--- src/rtl/vga_pixel_pipe.sv ---
// vga_pixel_pipe: windowed RGB565 pixel pipeline with read-latency alignment and test patterns.
// Optional window border (all-ones edge pixels): define VGA_PIXEL_PIPE_BORDER_EN.
module vga_pixel_pipe #(
  parameter int ADDR_W = 11,
  parameter int PIC_X0 = 0,
  parameter int PIC_Y0 = 0,
  parameter int PIC_W  = 1024,
  parameter int PIC_H  = 720,
  parameter int RD_LAT = 1,
  parameter int R_W    = 5,
  parameter int G_W    = 6,
  parameter int B_W    = 5
) (
  input  logic              CLK,
  input  logic              RSTn,
  input  logic              Ready_Sig,
  input  logic [ADDR_W-1:0] Column_Addr_Sig,
  input  logic [ADDR_W-1:0] Row_Addr_Sig,
  input  logic [1:0]        Mode_Sig,
  input  logic              Mode_Load,
  input  logic [15:0]       Solid_Color,
  output logic              pix_req,
  input  logic [15:0]       display_data,
  input  logic              data_valid,
  input  logic              underrun_clr,
  output logic [R_W-1:0]    Red_Sig,
  output logic [G_W-1:0]    Green_Sig,
  output logic [B_W-1:0]    Blue_Sig,
  output logic              is_pic,
  output logic              frame_start,
  output logic [7:0]        frame_cnt,
  output logic              underrun
);

  localparam int L = RD_LAT;
  localparam logic [31:0] X0 = 32'(PIC_X0);
  localparam logic [31:0] X1 = 32'(PIC_X0 + PIC_W);
  localparam logic [31:0] Y0 = 32'(PIC_Y0);
  localparam logic [31:0] Y1 = 32'(PIC_Y0 + PIC_H);
  localparam logic [15:0] BARS [8] = '{
    16'hFFFF, 16'hFFE0, 16'h07FF, 16'h07E0,
    16'hF81F, 16'hF800, 16'h001F, 16'h0000
  };

  logic [31:0]       col;
  logic [31:0]       row;
  logic              in_win;
  logic              bound;
  logic [ADDR_W-1:0] lx;
  logic [ADDR_W-1:0] ly;
  logic [1:0]        pend;
  logic [1:0]        act;
  logic [1:0]        mode0;
  logic              run;
  logic              run0;

  assign col    = 32'(Column_Addr_Sig);
  assign row    = 32'(Row_Addr_Sig);
  assign in_win = Ready_Sig && col >= X0 && col < X1
                  && row >= Y0 && row < Y1;
  assign bound  = Ready_Sig && col == X0 && row == Y0;
  assign lx     = ADDR_W'(col - X0);
  assign ly     = ADDR_W'(row - Y0);

  // The first pixel of a frame already belongs to the new mode.
  assign mode0   = bound ? pend : act;
  assign run0    = run | bound;
  assign pix_req = in_win && mode0 == 2'd0;

  always_ff @(posedge CLK or negedge RSTn) begin
    if (!RSTn) begin
      pend <= 2'd0;
      act  <= 2'd0;
      run  <= 1'b0;
    end else begin
      if (Mode_Load) pend <= Mode_Sig;
      if (bound) begin
        act <= pend;
        run <= 1'b1;
      end
    end
  end

  logic [L:1]             q_rdy;
  logic [L:1]             q_win;
  logic [L:1]             q_sof;
  logic [L:1]             q_run;
  logic [L:1][1:0]        q_mode;
  logic [L:1][ADDR_W-1:0] q_lx;
  logic [L:1][ADDR_W-1:0] q_ly;

  always_ff @(posedge CLK or negedge RSTn) begin
    if (!RSTn) begin
      q_rdy  <= '0;
      q_win  <= '0;
      q_sof  <= '0;
      q_run  <= '0;
      q_mode <= '0;
      q_lx   <= '0;
      q_ly   <= '0;
    end else begin
      q_rdy[1]  <= Ready_Sig;
      q_win[1]  <= in_win;
      q_sof[1]  <= bound;
      q_run[1]  <= run0;
      q_mode[1] <= mode0;
      q_lx[1]   <= lx;
      q_ly[1]   <= ly;
      for (int i = 2; i <= L; i++) begin
        q_rdy[i]  <= q_rdy[i-1];
        q_win[i]  <= q_win[i-1];
        q_sof[i]  <= q_sof[i-1];
        q_run[i]  <= q_run[i-1];
        q_mode[i] <= q_mode[i-1];
        q_lx[i]   <= q_lx[i-1];
        q_ly[i]   <= q_ly[i-1];
      end
    end
  end

  logic              hit;
  logic              under_hit;
  logic [1:0]        a_mode;
  logic [ADDR_W-1:0] a_lx;
  logic [ADDR_W-1:0] a_ly;
  logic [2:0]        bar;
  logic [15:0]       pix;

  assign a_mode    = q_mode[L];
  assign a_lx      = q_lx[L];
  assign a_ly      = q_ly[L];
  assign hit       = q_run[L] && q_win[L] && q_rdy[L];
  assign under_hit = hit && a_mode == 2'd0 && !data_valid;

  // bar = (lx*8)/PIC_W via constant thresholds ceil(k*PIC_W/8)
  always_comb begin
    bar = 3'd0;
    for (int k = 1; k < 8; k++) begin
      if (32'(a_lx) >= 32'((k * PIC_W + 7) / 8)) bar = bar + 3'd1;
    end
  end

  always_comb begin
    pix = 16'h0000;
    if (hit) begin
      unique case (a_mode)
        2'd0:    pix = data_valid ? display_data : 16'h0000;
        2'd1:    pix = BARS[bar];
        2'd2:    pix = (a_lx[4] ^ a_ly[4]) ? 16'hFFFF : 16'h0000;
        default: pix = Solid_Color;
      endcase
`ifdef VGA_PIXEL_PIPE_BORDER_EN
      if (a_lx == '0 || 32'(a_lx) == 32'(PIC_W - 1)
          || a_ly == '0 || 32'(a_ly) == 32'(PIC_H - 1))
        pix = 16'hFFFF;
`endif
    end
  end

  // MSB-first copy, wrapping around the source field to widen it.
  logic [R_W-1:0] r_n;
  logic [G_W-1:0] g_n;
  logic [B_W-1:0] b_n;

  for (genvar i = 0; i < R_W; i++) begin : g_r
    assign r_n[R_W-1-i] = pix[15-(i%5)];
  end
  for (genvar i = 0; i < G_W; i++) begin : g_g
    assign g_n[G_W-1-i] = pix[10-(i%6)];
  end
  for (genvar i = 0; i < B_W; i++) begin : g_b
    assign b_n[B_W-1-i] = pix[4-(i%5)];
  end

  always_ff @(posedge CLK or negedge RSTn) begin
    if (!RSTn) begin
      Red_Sig     <= '0;
      Green_Sig   <= '0;
      Blue_Sig    <= '0;
      is_pic      <= 1'b0;
      frame_start <= 1'b0;
      frame_cnt   <= 8'd0;
      underrun    <= 1'b0;
    end else begin
      Red_Sig     <= r_n;
      Green_Sig   <= g_n;
      Blue_Sig    <= b_n;
      is_pic      <= hit;
      frame_start <= q_sof[L];
      frame_cnt   <= frame_cnt + {7'd0, q_sof[L]};
      underrun    <= under_hit | (underrun & ~underrun_clr);
    end
  end

endmodule

--- config.mk ---
export PLATFORM = asap7
export DESIGN_NAME = vga_pixel_pipe
export DESIGN_NICKNAME = d
export VERILOG_FILES = /design/src/rtl/vga_pixel_pipe.sv
export SDC_FILE = /design/constraint.sdc
export NUM_CORES = 1
export LEC_CHECK = 0
export BUFFER_PORTS_ARGS = -buffer_cell BUFx2_ASAP7_75t_R
export CAP_MARGIN = 20
export CORE_UTILIZATION = 35
export CORNER = BC
export CTS_CLUSTER_DIAMETER = 5
export DETAILED_ROUTE_END_ITERATION = 12
export GPL_TIMING_DRIVEN = 1
export PLACE_DENSITY = 0.73
export SKIP_CTS_REPAIR_TIMING = 1
export SLEW_MARGIN = 30
export SYNTH_ARGS = -nofsm -noshare
export SYNTH_HDL_FRONTEND = slang
export SYNTH_SLANG_ARGS = --single-unit
--- constraint.sdc ---
# times in ps, capacitances in fF
create_clock -name CLK -period 295 [get_ports CLK]
set_input_delay 59 -clock CLK [delete_from_list [all_inputs] [get_ports CLK]]
set_output_delay 59 -clock CLK [all_outputs]
set_load 5 [all_outputs]
--- asap7_excerpts/config.mk ---
# Excerpt of asap7/config.mk
# A value set with ?= is a default, which the design's own settings replace.
export DONT_USE_CELLS          = *x1p*_ASAP7* *xp*_ASAP7*
export DONT_USE_CELLS          += SDF* ICG*
export PLACE_DENSITY ?= 0.60
export MIN_ROUTING_LAYER       ?= M2
export MIN_CLK_ROUTING_LAYER   ?= M4
export MAX_ROUTING_LAYER       ?= M7
--- asap7_excerpts/tech.lef ---
# Excerpt of asap7/lef/asap7_tech_1x_201209.lef
LAYER M1
  TYPE ROUTING ;
  DIRECTION VERTICAL ;
  PITCH 0.036 ;
  WIDTH 0.018 ;
END M1
LAYER M2
  TYPE ROUTING ;
  DIRECTION HORIZONTAL ;
  WIDTH 0.018 ;
  PITCH 0.045 0.036 ;
END M2
LAYER M3
  TYPE ROUTING ;
  DIRECTION VERTICAL ;
  PITCH 0.036 ;
  WIDTH 0.018 ;
END M3
LAYER M4
  TYPE ROUTING ;
  DIRECTION HORIZONTAL ;
  PITCH 0.048 ;
  WIDTH 0.024 ;
END M4
LAYER M5
  TYPE ROUTING ;
  DIRECTION VERTICAL ;
  PITCH 0.048 ;
  WIDTH 0.024 ;
END M5
LAYER M6
  TYPE ROUTING ;
  DIRECTION HORIZONTAL ;
  PITCH 0.064 ;
  WIDTH 0.032 ;
END M6
LAYER M7
  TYPE ROUTING ;
  DIRECTION VERTICAL ;
  PITCH 0.064 ;
  WIDTH 0.032 ;
  TYPE ROUTING ;
  DIRECTION VERTICAL ;
END M7
# Excerpt of asap7/lef/asap7sc7p5t_28_R_1x_220121a.lef
SITE asap7sc7p5t
  CLASS CORE ;
  SIZE 0.054 BY 0.270 ;
END asap7sc7p5t
--- asap7_excerpts/setRC.tcl ---
# Excerpt of asap7/setRC.tcl
# kohm/um and fF/um, for estimates until the routed wires are extracted.
set_layer_rc -layer M2 -resistance 4.62311E-02 -capacitance 1.84542E-01
set_layer_rc -layer M3 -resistance 3.63251E-02 -capacitance 1.53955E-01
set_layer_rc -layer M4 -resistance 2.03083E-02 -capacitance 1.89434E-01
set_layer_rc -layer M5 -resistance 1.93005E-02 -capacitance 1.71593E-01
set_layer_rc -layer M6 -resistance 1.18619E-02 -capacitance 1.76146E-01
set_layer_rc -layer M7 -resistance 1.25311E-02 -capacitance 1.47030E-01
set_wire_rc -signal -resistance 3.23151E-02 -capacitance 1.73323E-01
set_wire_rc -clock -resistance 5.13971E-02 -capacitance 1.44549E-01
--- asap7_excerpts/cells.lib ---
/* An excerpt, not the whole library; the values are those that the flow read. It holds, for a
   selection of cell families, the type with the most total area after synthesis (run 1). It also
   covers part of the worst setup path after synthesis (run 1). Delay tables are given for some arcs
   of that path, cut to the rows and columns near its slews and loads. The other tables are samples,
   cut to their first index points. All files have the units and conditions of the first. Other
   cells, attributes and tables are omitted. */
/* asap7/lib/NLDM/asap7sc7p5t_AO_RVT_FF_nldm_211120.lib.gz */
library (asap7sc7p5t_AO_RVT_FF_nldm_211120) {
  delay_model : table_lookup;
  capacitive_load_unit (1,ff);
  leakage_power_unit : "1pW";
  time_unit : "1ps";
  voltage_unit : "1V";
  nom_temperature : 0;
  nom_voltage : 0.77;
  operating_conditions (PVT_0P77V_0C) {
    process : 1;
    temperature : 0;
    voltage : 0.77;
  }
  cell (AO32x1_ASAP7_75t_R) {
    area : 0.11664;
    leakage_power () {
      value : 81.0493;
    }
    pin (Y) {
      direction : output;
      function : "(A1 * A2 * A3) + (B1 * B2)";
    }
    pin (A1) {
      direction : input;
      capacitance : 0.555933;
    }
    pin (A2) {
      direction : input;
      capacitance : 0.469737;
    }
    pin (A3) {
      direction : input;
      capacitance : 0.517448;
    }
    pin (B1) {
      direction : input;
      capacitance : 0.485909;
    }
    pin (B2) {
      direction : input;
      capacitance : 0.443089;
    }
  }
}
/* asap7/lib/NLDM/asap7sc7p5t_OA_RVT_FF_nldm_211120.lib.gz */
library (asap7sc7p5t_OA_RVT_FF_nldm_211120) {
  lu_table_template (delay_template_7x7_x1) {
    variable_1 : input_net_transition;
    variable_2 : total_output_net_capacitance;
  }
  cell (OA21x2_ASAP7_75t_R) {
    area : 0.10206;
    leakage_power () {
      value : 118.393;
    }
    pin (Y) {
      direction : output;
      function : "(A1 * B) + (A2 * B)";
      timing () {
        related_pin : "A1";
        timing_sense : positive_unate;
        timing_type : combinational;
        cell_fall (delay_template_7x7_x1) {
          index_1 ("5, 10");
          index_2 ("2.88, 5.76");
          values ( \
            "19.4744, 23.5925", \
            "20.5361, 24.6566" \
          );
        }
      }
    }
    pin (A1) {
      direction : input;
      capacitance : 0.618357;
    }
    pin (A2) {
      direction : input;
      capacitance : 0.64849;
    }
    pin (B) {
      direction : input;
      capacitance : 0.636321;
    }
  }
  cell (OA31x2_ASAP7_75t_R) {
    area : 0.2187;
    pin (Y) {
      direction : output;
      function : "(A1 * B1) + (A2 * B1) + (A3 * B1)";
      timing () {
        related_pin : "A1";
        timing_sense : positive_unate;
        timing_type : combinational;
        cell_fall (delay_template_7x7_x1) {
          index_1 ("10, 20");
          index_2 ("1.44, 2.88");
          values ( \
            "18.1706, 20.693", \
            "19.7821, 22.313" \
          );
        }
      }
    }
    pin (A1) {
      direction : input;
      capacitance : 0.976859;
    }
    pin (A2) {
      direction : input;
      capacitance : 0.981166;
    }
    pin (A3) {
      direction : input;
      capacitance : 1.15869;
    }
    pin (B1) {
      direction : input;
      capacitance : 0.556164;
    }
  }
}
/* asap7/lib/NLDM/asap7sc7p5t_SIMPLE_RVT_FF_nldm_211120.lib.gz */
library (asap7sc7p5t_SIMPLE_RVT_FF_nldm_250407) {
  lu_table_template (delay_template_7x7) {
    variable_1 : input_net_transition;
    variable_2 : total_output_net_capacitance;
  }
  cell (OR4x1_ASAP7_75t_R) {
    area : 0.10206;
    pin (Y) {
      direction : output;
      function : "(A) + (B) + (C) + (D)";
      timing () {
        related_pin : "D";
        timing_sense : positive_unate;
        timing_type : combinational;
        cell_fall (delay_template_7x7) {
          index_1 ("5, 10, 20");
          index_2 ("0.72, 1.44, 2.88");
          values ( \
            "25.4774, 28.3551, 33.0621", \
            "26.2724, 29.148, 33.85", \
            "27.7786, 30.6621, 35.3639" \
          );
        }
      }
    }
    pin (A) {
      direction : input;
      capacitance : 0.65693;
    }
    pin (B) {
      direction : input;
      capacitance : 0.613645;
    }
    pin (C) {
      direction : input;
      capacitance : 0.612334;
    }
    pin (D) {
      direction : input;
      capacitance : 0.630443;
    }
  }
}
/* asap7/lib/NLDM/asap7sc7p5t_SEQ_RVT_FF_nldm_220123.lib */
library (asap7sc7p5t_SEQ_RVT_FF_nldm_220123) {
  power_lut_template (passive_power_template_7x1) {
    variable_1 : input_transition_time;
  }
  cell (DFFASRHQNx1_ASAP7_75t_R) {
    area : 0.37908;
    leakage_power () {
      value : 190.671;
    }
    pin (QN) {
      direction : output;
      function : "IQN";
    }
    pin (CLK) {
      direction : input;
      capacitance : 0.503152;
      internal_power () {
        when : "(!D * !RESETN * !SETN * !QN)";
        rise_power (passive_power_template_7x1) {
          index_1 ("5, 10, 20");
          values ( \
            "0.3345, 0.32966, 0.324972" \
          );
        }
      }
    }
    pin (D) {
      direction : input;
      capacitance : 0.623429;
    }
    pin (RESETN) {
      direction : input;
      capacitance : 0.802909;
    }
    pin (SETN) {
      direction : input;
      capacitance : 1.16446;
    }
    ff (IQN,IQNN) {
      clear : "!SETN";
      clocked_on : "CLK";
      next_state : "!D";
      preset : "!RESETN";
    }
  }
}
**Word level (Yosys, flattened, before mapping)**

Memories as Yosys holds them, arrays and structs flattened.
Cells that the tools add are included.

- Add/sub/neg operators: 7
- Magnitude comparators: 10
- Eq/ne operators: 2
- Mux-type cells: 14
- Bitwise gates (word level): 6
- Reduce and logical (&&, ||, !) cells: 14

Operators with widths:

| cell | number |
|---|---|
| 16-bit two-way mux | 5 |
| 32-bit zero test | 2 |
| 16-bit case mux with 3 select lines | 1 |
| 11-bit by 10-bit >= comparator with 1-bit output (second input constant) | 4 |
| 11-bit by 9-bit >= comparator with 1-bit output (second input constant) | 2 |
| 3-bit by 1-bit adder with 3-bit output (second input constant) | 6 |
| 3-bit two-way mux | 6 |
| 11-bit by 8-bit >= comparator with 1-bit output (second input constant) | 1 |
| 11-bit by 10-bit less-than comparator with 1-bit output (second input constant) | 1 |
| 11-bit less-than comparator (second input constant) | 1 |
| 1-bit logical AND | 9 |
| 8-bit by 1-bit adder with 8-bit output | 1 |
| 4-bit >= comparator (second input constant) | 1 |
| 2-bit zero test | 2 |
| 3-bit NOT with 4-bit output | 1 |
| 2-bit by 1-bit == test with 1-bit output (second input constant) | 1 |
| 2-bit == test (second input constant) | 1 |
| 2-bit two-way mux | 1 |
| 1-bit OR | 2 |
| 1-bit AND | 1 |
| 1-bit zero test | 1 |
| 1-bit two-way mux | 1 |
| 1-bit NOT | 1 |
| 1-bit bitwise XOR | 1 |

- Bits in registers: 52
- Bits in read-only memories: 128
- Input bits: 62
- Output and inout bits: 28
- Word-level logic and storage cells: 70
- Memories: 1

Memories:

| memory | words | bits a word | read ports | clocked after Yosys merged registers in | wr ports | RTL line | source |
|---|---|---|---|---|---|---|---|
| (name not given) | 8 | 16 | 1 | 0 | 0 | 148 | `2'd1: pix = BARS[bar];` |

**Depth between registers and ports, before layout**

Gate-level depths: netlist (run 1).

- Depth after elaboration: 20
- Gate-level depth with buffers: 5
- Gate-level depth less buffers: 4

**Worst setup path after synthesis (run 1)**

Ideal clock, no wire load.

- Path kind: input to output
- Start: input port Column_Addr_Sig[2]
- End: output port pix_req
- Data arrival time: 159.1 ps
- Required time: 236.0 ps
- Path slack: 76.9 ps
- Cell stages on the path: 4
- Path buffers: 0
- Path through: OR4x1 OR4x1 OA31x2 OA21x2

- Longest elaborated chain between the ends: 6
- Elaborated cells on any way between the ends: 9
- Those cells by class: order compare: 1; mux: 1; reduce/logical: 7

Ends and longest elaborated chain:

| element | RTL line | source |
|---|---|---|
| start, declared | 17 | `input logic [ADDR_W-1:0] Column_Addr_Sig,` |
| parallel branches: the longest is 5 deep, another holds 11-bit less-than comparator | -- |  |
| 1-bit logical AND (*) | 68 | `assign pix_req = in_win && mode0 == 2'd0;` |
| end, declared | 22 | `output logic pix_req,` |

Mark *: on every way between the ends.

**Worst setup path after layout (run 1)**

Ends and elaborated chain as after synthesis.

**The excerpt's cells in the synthesized netlist (run 1)**

Instances and area:

| cell | number | total area (um^2) |
|---|---|---|
| DFFASRHQNx1 | 42 | 15.921 |
| AO32x1 | 17 | 1.983 |
| OA21x2 | 19 | 1.939 |
| OR4x1 | 9 | 0.919 |
| OA31x2 | 1 | 0.219 |
| other types (18) | 83 | 6.444 |
| total | 171 | 27.425 |

**Slew, load and delay along the worst setup path after synthesis (run 1)**

Ideal clock, no wire load.

- Path kind: input to output
- Arrival at the input port: 59.0 ps

Arc by arc:

| cell | timing arc | transitions | input transition (ps) | fanout | load (fF) | arc delay (ps) |
|---|---|---|---|---|---|---|
| OR4x1 | D->Y | fall->fall | 0.0 | 2 | 1.31 | 27.1 |
| OR4x1 | D->Y | fall->fall | 13.1 | 3 | 2.20 | 32.1 |
| OA31x2 | A1->Y | fall->fall | 17.4 | 1 | 0.62 | 17.9 |
| OA21x2 | A1->Y | fall->fall | 7.6 | 1 | 5.00 | 23.0 |

- Data arrival time: 159.1 ps
- Required time: 236.0 ps
- Path slack: 76.9 ps

==> results.yml, run 1 <==
timing:
  hold_viol: 0
  rsz0062_at_grt: "false"
  period_share_pct: 83.8
  setup_tns_ps: 0
  setup_viol: 0
  drv_slew: 0
  min_period_ps: 247
  max_slew.worst_pin.slew_ps: 137
  relSlewSlack_pct: 57.1
  finalClockSkew_ps: 3.28
  fmax_mhz: 4050
drt:
  totalWireLength_um: 552
  drt_iter0_drc: 40
  drt_pre_antenna_iters: 3
  vias: 2071
  avgViaCountPerCell: 5.64
  antenna_left: 0
  wl_per_cell_um: 1.50
  drcViolationCount: 0
critical_path:
  required_ps: 236
  path_max_fanout: 3
  cp-end-kind: "output pin"
  crit_buf_inv: 2
  critPathLaunchType: "input pin"
  crit_type: "input pin to output pin"
  crit_family: "simple AND/OR/NAND/NOR gates"
  cp_slowest_cell: "OR4x1"
  path_cells: "BUFx2 -> OR4x1 -> OR4x1 -> OA31x2 -> OA21x2 -> BUFx2"
  critPathMaxStageDelay_ps: 34
  crit_arrival_ps: 188
layout:
  finalNonFillerCells: 367
  syn2layout_area_growth_pct: 38.7
  antenna_cells: 0
  drive_gt1_share_pct: 44.9
  nNetsFinal: 365
synthesis:
  synth_most_common_cell: "DFFASRHQNx1"
  synthArstFlopShare_pct: 100
  synth_top_area_cell: "DFFASRHQNx1"
  ys.warnings.count: 1
  ys_types: 23
  ys_seq_area_share_pct: 58.1
  synthTopCellsByArea: "DFFASRHQNx1 (58%), AO32x1 (7.2%), OA21x2 (7.1%)"
  synthesis.instances: 171
  netlist_top_cells_count: "DFFASRHQNx1 (42), INVx1 (37), OA21x2 (19)"
  synthesis.area_um2: 27.4
  synth_top_area_share_pct: 58.1
  ys_ff_latch: 42
  yosys_most_used_dff: "DFFASRHQNx1"
  synth_area_per_cell_um2: 0.160
cts:
  clk_pin_slew_ps: 27
  clk_path_buf_depth: 2
  cts_max_level: 2
  cts.sinks: 42
  cts_buffers: 5
  clock_latency_ps: 39
  cts_tree: "built"
  cts_root_buf: "BUFx2"
floorplanning:
  io_pins: 90
  fp.dieH_um: 10.9
  dieArea_um2: 118
  core_um2: 76.0
  start_util_pct: 36.1
  rows: 32
  die_x_um: 10.9
power_and_ir_drop:
  power.total_uw: 305
  p_leak_uw: 0.0176
  peakVddDrop_v: 0.00252
  powerDensity_nw_per_um2: 8020
place:
  place_inst: 360
  io_buffer_count: 89
  place_congestion: 0.535
  hpwl_um: 448
grt:
  grt_max_degree: 43
  grt_pass1_wl_um: 912
  grt-ovfl-total: 0
  grt_pass1_vias: 2058
  grtUsageTotal_pct: 5.89
hold_path:
  hp-class: "input pin to flop"
outcome:
  status: "complete, no violations"
flow_run:
  drv_cap: 0
[report_power, final]
group	switching, uW	internal, uW	total (uW)	leakage (uW)
sequential	1.69	129	131	0.00434
clock	64.9	68.7	134	0.000674
combinational	20.3	20.6	40.9	0.0126
[cell type report]
cell class / instances / area [um^2]
Fill cell: 400 / 38.0
Sequential cell: 42 / 15.9
Multi-Input combinational cell: 86 / 9.48
Timing Repair Buffer: 89 / 6.49
Tap cell: 64 / 1.87
Tie cell: 42 / 1.84
Inverter: 37 / 1.62
Clock buffer: 7 / 0.831
[worst paths after layout]
| kind | from | cells after the start | end | slack (ps) |
|---|---|---|---|---|
| hold reg to reg | frame_cnt[7] | 2 | frame_cnt[7] | 42 |
| min in group asynchronous | RSTn | 1 | is_pic | 38 |
| setup / recovery | Column_Addr_Sig[2] | 6 | pix_req | 48 |
| hold / removal | Column_Addr_Sig[8] | 1 | a_lx[8] | 17 |
| max in group asynchronous | RSTn | 1 | frame_cnt[0] | 224 |
| setup reg to reg | a_mode[0] | 4 | Green_Sig[5] | 109 |
[flip-flops by register name, indices dropped and copies added, names as in the netlist, 2 cells and up]
name	cells
Blue_Sig	5
Green_Sig	6
Red_Sig	5
a_lx	5
a_mode	2
frame_cnt	8
pend	2
[worst reg2reg max path: cells and delay by family (launching register included)]
kind            cells  stage delay, ps
buf+inv             1              41
flops               1              52
simple gates        1              33
compound gates      2              46
[kinds of logic after synthesis]
family	Yosys count	synth area share, %
AO/OA/AOI/OAI	46	18.3
flip-flops	42	58.1
buffers and inverters	42	7.23
AND/OR/NAND/NOR	33	12.1
XOR/XNOR	7	4.15
other	1	0.159
[metal layers]
layer	track usage (%)	vias up	wire length (um)
M4	3.08	46	60
M5	3.23	0	39
M1	-	803	-
M6	0	0	0
M3	11.0	147	250
M2	11.9	1075	202
M7	0	-	0
[through the flow]
stage                     utilization [%]  instance area, um^2  worst slack, ps  hold slack [ps]
after CTS                            50.0                 38.0             48.5             15.2
after global placement               48.9                 37.2             50.5             41.6
after global routing                 50.0                 38.0             45.4             13.4
after detailed placement             48.9                 37.2             48.9             42.6
final                                50.0                 38.0             47.9             17.0
after floorplan                         -                 29.2             76.9             42.1
[placed cells by master, fill, tap and decap left out, drive strengths merged]
cell | Yosys | final
AND3 | 3 | 3
AND4 | 1 | 1
AO32 | 17 | 17
OA31 | 1 | 1
AO21 | 6 | 6
AND2 | 5 | 5
OAI21 | 2 | 2
OA21 | 19 | 19
TIEHI | 1 | 42
XNOR2 | 5 | 5
NOR2 | 4 | 4
OR3 | 2 | 2
AND5 | 1 | 1
NOR3 | 2 | 2
OA211 | 1 | 1
XOR2 | 2 | 2
OR2 | 5 | 5
BUF | 5 | 96
DFFASRHQN | 42 | 42
OR4 | 10 | 10
INV | 37 | 37
Power figures use the tool's default switching activity.
==> inputs of run 2 (changes only) <==
- PLACE_DENSITY: 0.73 -> 0.75
- clock period: 295 -> 210 ps (I/O delays scaled with it)
==> run 2 against run 1 <==
Final cell count is 3.8% higher. Power is 45% higher. Flip-flop and latch count stayed put. First-iteration DRC count is 2.5% lower. Die area stayed put. Combinational power is 55% higher. Count of clock-buffer cells in the layout stayed put. Critical endpoint unchanged. Highest routed layer unchanged.
==> results.yml, run 2 (same netlist as run 1, synthesis figures left out) <==
floorplanning:
  rows: 32
  core_um2: 76.0
  io_pins: 90
  die_x_um: 10.9
  start_util_pct: 36.1
  fp.dieH_um: 10.9
  dieArea_um2: 118
timing:
  drv_slew: 0
  finalClockSkew_ps: 3.24
  period_share_pct: 98.8
  setup_viol: 0
  fmax_mhz: 4820
  hold_viol: 0
  min_period_ps: 207
  rsz0062_at_grt: "true"
  relSlewSlack_pct: 56.2
  max_slew.worst_pin.slew_ps: 140
place:
  io_buffer_count: 89
  place_congestion: 0.541
  hpwl_um: 469
  place_area_um2: 37.5
  place_inst: 363
cts:
  clk_pin_slew_ps: 27
  clock_latency_ps: 40
  cts_root_buf: "BUFx2"
  cts.sinks: 42
  clk_path_buf_depth: 2
  cts_max_level: 2
  cts_tree: "built"
  cts_buffers: 5
layout:
  layout_common_cells: "BUFx2 (100), DFFASRHQNx1 (42), TIEHIx1 (42)"
  top_register: "frame_cnt"
  antenna_cells: 0
  largest_register_ffs: 8
  syn2layout_area_growth_pct: 43.0
  nNetsFinal: 378
  finalNonFillerCells: 381
  drive_gt1_share_pct: 47.3
  top_regs: "frame_cnt: 8 flops, Green_Sig: 6 flops"
  fill_cells: 445
  multi_input_area_um2: 9.48
  final_common_cell: "BUFx2"
  seq_area_um2: 15.9
  final_area_um2: 39.2
drt:
  drt_iter0_drc: 39
  wl_m3_um: 267
  antenna_left: 0
  drcViolationCount: 0
  avgViaCountPerCell: 5.44
  wl_m2_um: 210
  totalWireLength_um: 580
  wl_m4_um: 60
  wl_per_cell_um: 1.52
  drt_pre_antenna_iters: 3
  vias: 2071
power_and_ir_drop:
  p_leak_uw: 0.0188
  power.total_uw: 442
  peakVddDrop_v: 0.00407
  powerDensity_nw_per_um2: 11300
critical_path:
  crit_type: "flop to output pin"
  cp-end-kind: "output pin"
  required_ps: 168
  critPathLaunchType: "flop"
  path_max_fanout: 3
  crit_arrival_ps: 165
grt:
  grt_pass1_vias: 2095
  grt-ovfl-total: 0
  grtUsageTotal_pct: 6.10
  grt_pass1_wl_um: 935
  grt_max_degree: 43
flow_run:
  drv_cap: 0
hold_path:
  hp-class: "input pin to flop"
outcome:
  status: "complete, no violations"
[run 2: path summary, 6_finish.rpt]
kind | cells past startpoint | start | to | slack (ps)
worst min register to register | 1 | q_sof | frame_start | 41
worst min-delay path | 2 | Mode_Sig[1] | pend[1] | 11
max in group asynchronous | 1 | RSTn | frame_cnt[1] | 156
min in group asynchronous | 1 | RSTn | is_pic | 24
worst max-delay path | 4 | pend[1] | pix_req | 3
worst max register to register | 4 | q_sof | frame_cnt[7] | 43
[run 2: report_power, final]
group / switching, uW / total, uW / internal, uW
clock network: 96.3 / 196 / 99.3
registers: 2.16 / 183 / 181
logic: 30.1 / 63.2 / 33.1
[run 2: through the flow]
step                      hold WS, ps  setup slack [ps]  setup TNS, ps  util (%)
final                            11.1              2.53              0      51.6
after global routing             8.28             -2.29          -2.29      51.6
after CTS                       -1.49             -8.34          -8.34      50.5
after detailed placement         42.1           -0.0421        -0.0421      49.3
after global placement           41.6              1.91              0      49.3
after floorplan                  25.1              25.9              0         -
[run 2: final cells by class]
| class | count | area share [%] |
|---|---|---|
| repair buffers | 102 | 19.4 |
| inverters | 37 | 4.13 |
| clock inverters | 1 | 0.186 |
| well taps | 64 | 4.76 |
| flip-flops and latches | 42 | 40.6 |
| tie cells | 42 | 4.68 |
| clock buffers | 7 | 2.12 |
| multi-input cells | 86 | 24.2 |
[run 2: metal layers]
layer	GRT usage [%]	share of wire, %
M7	0	0
M6	0	0
M5	3.44	7.1
M4	3.14	10
M3	11.2	46
M2	12.5	36
[run 2: critical path, cell delays in order, from the launching register on]
cell and delay [ps]:
DFFASRHQNx1 49, AND2x2 18, AND5x1 27, OA21x2 18
BUFx6f 13
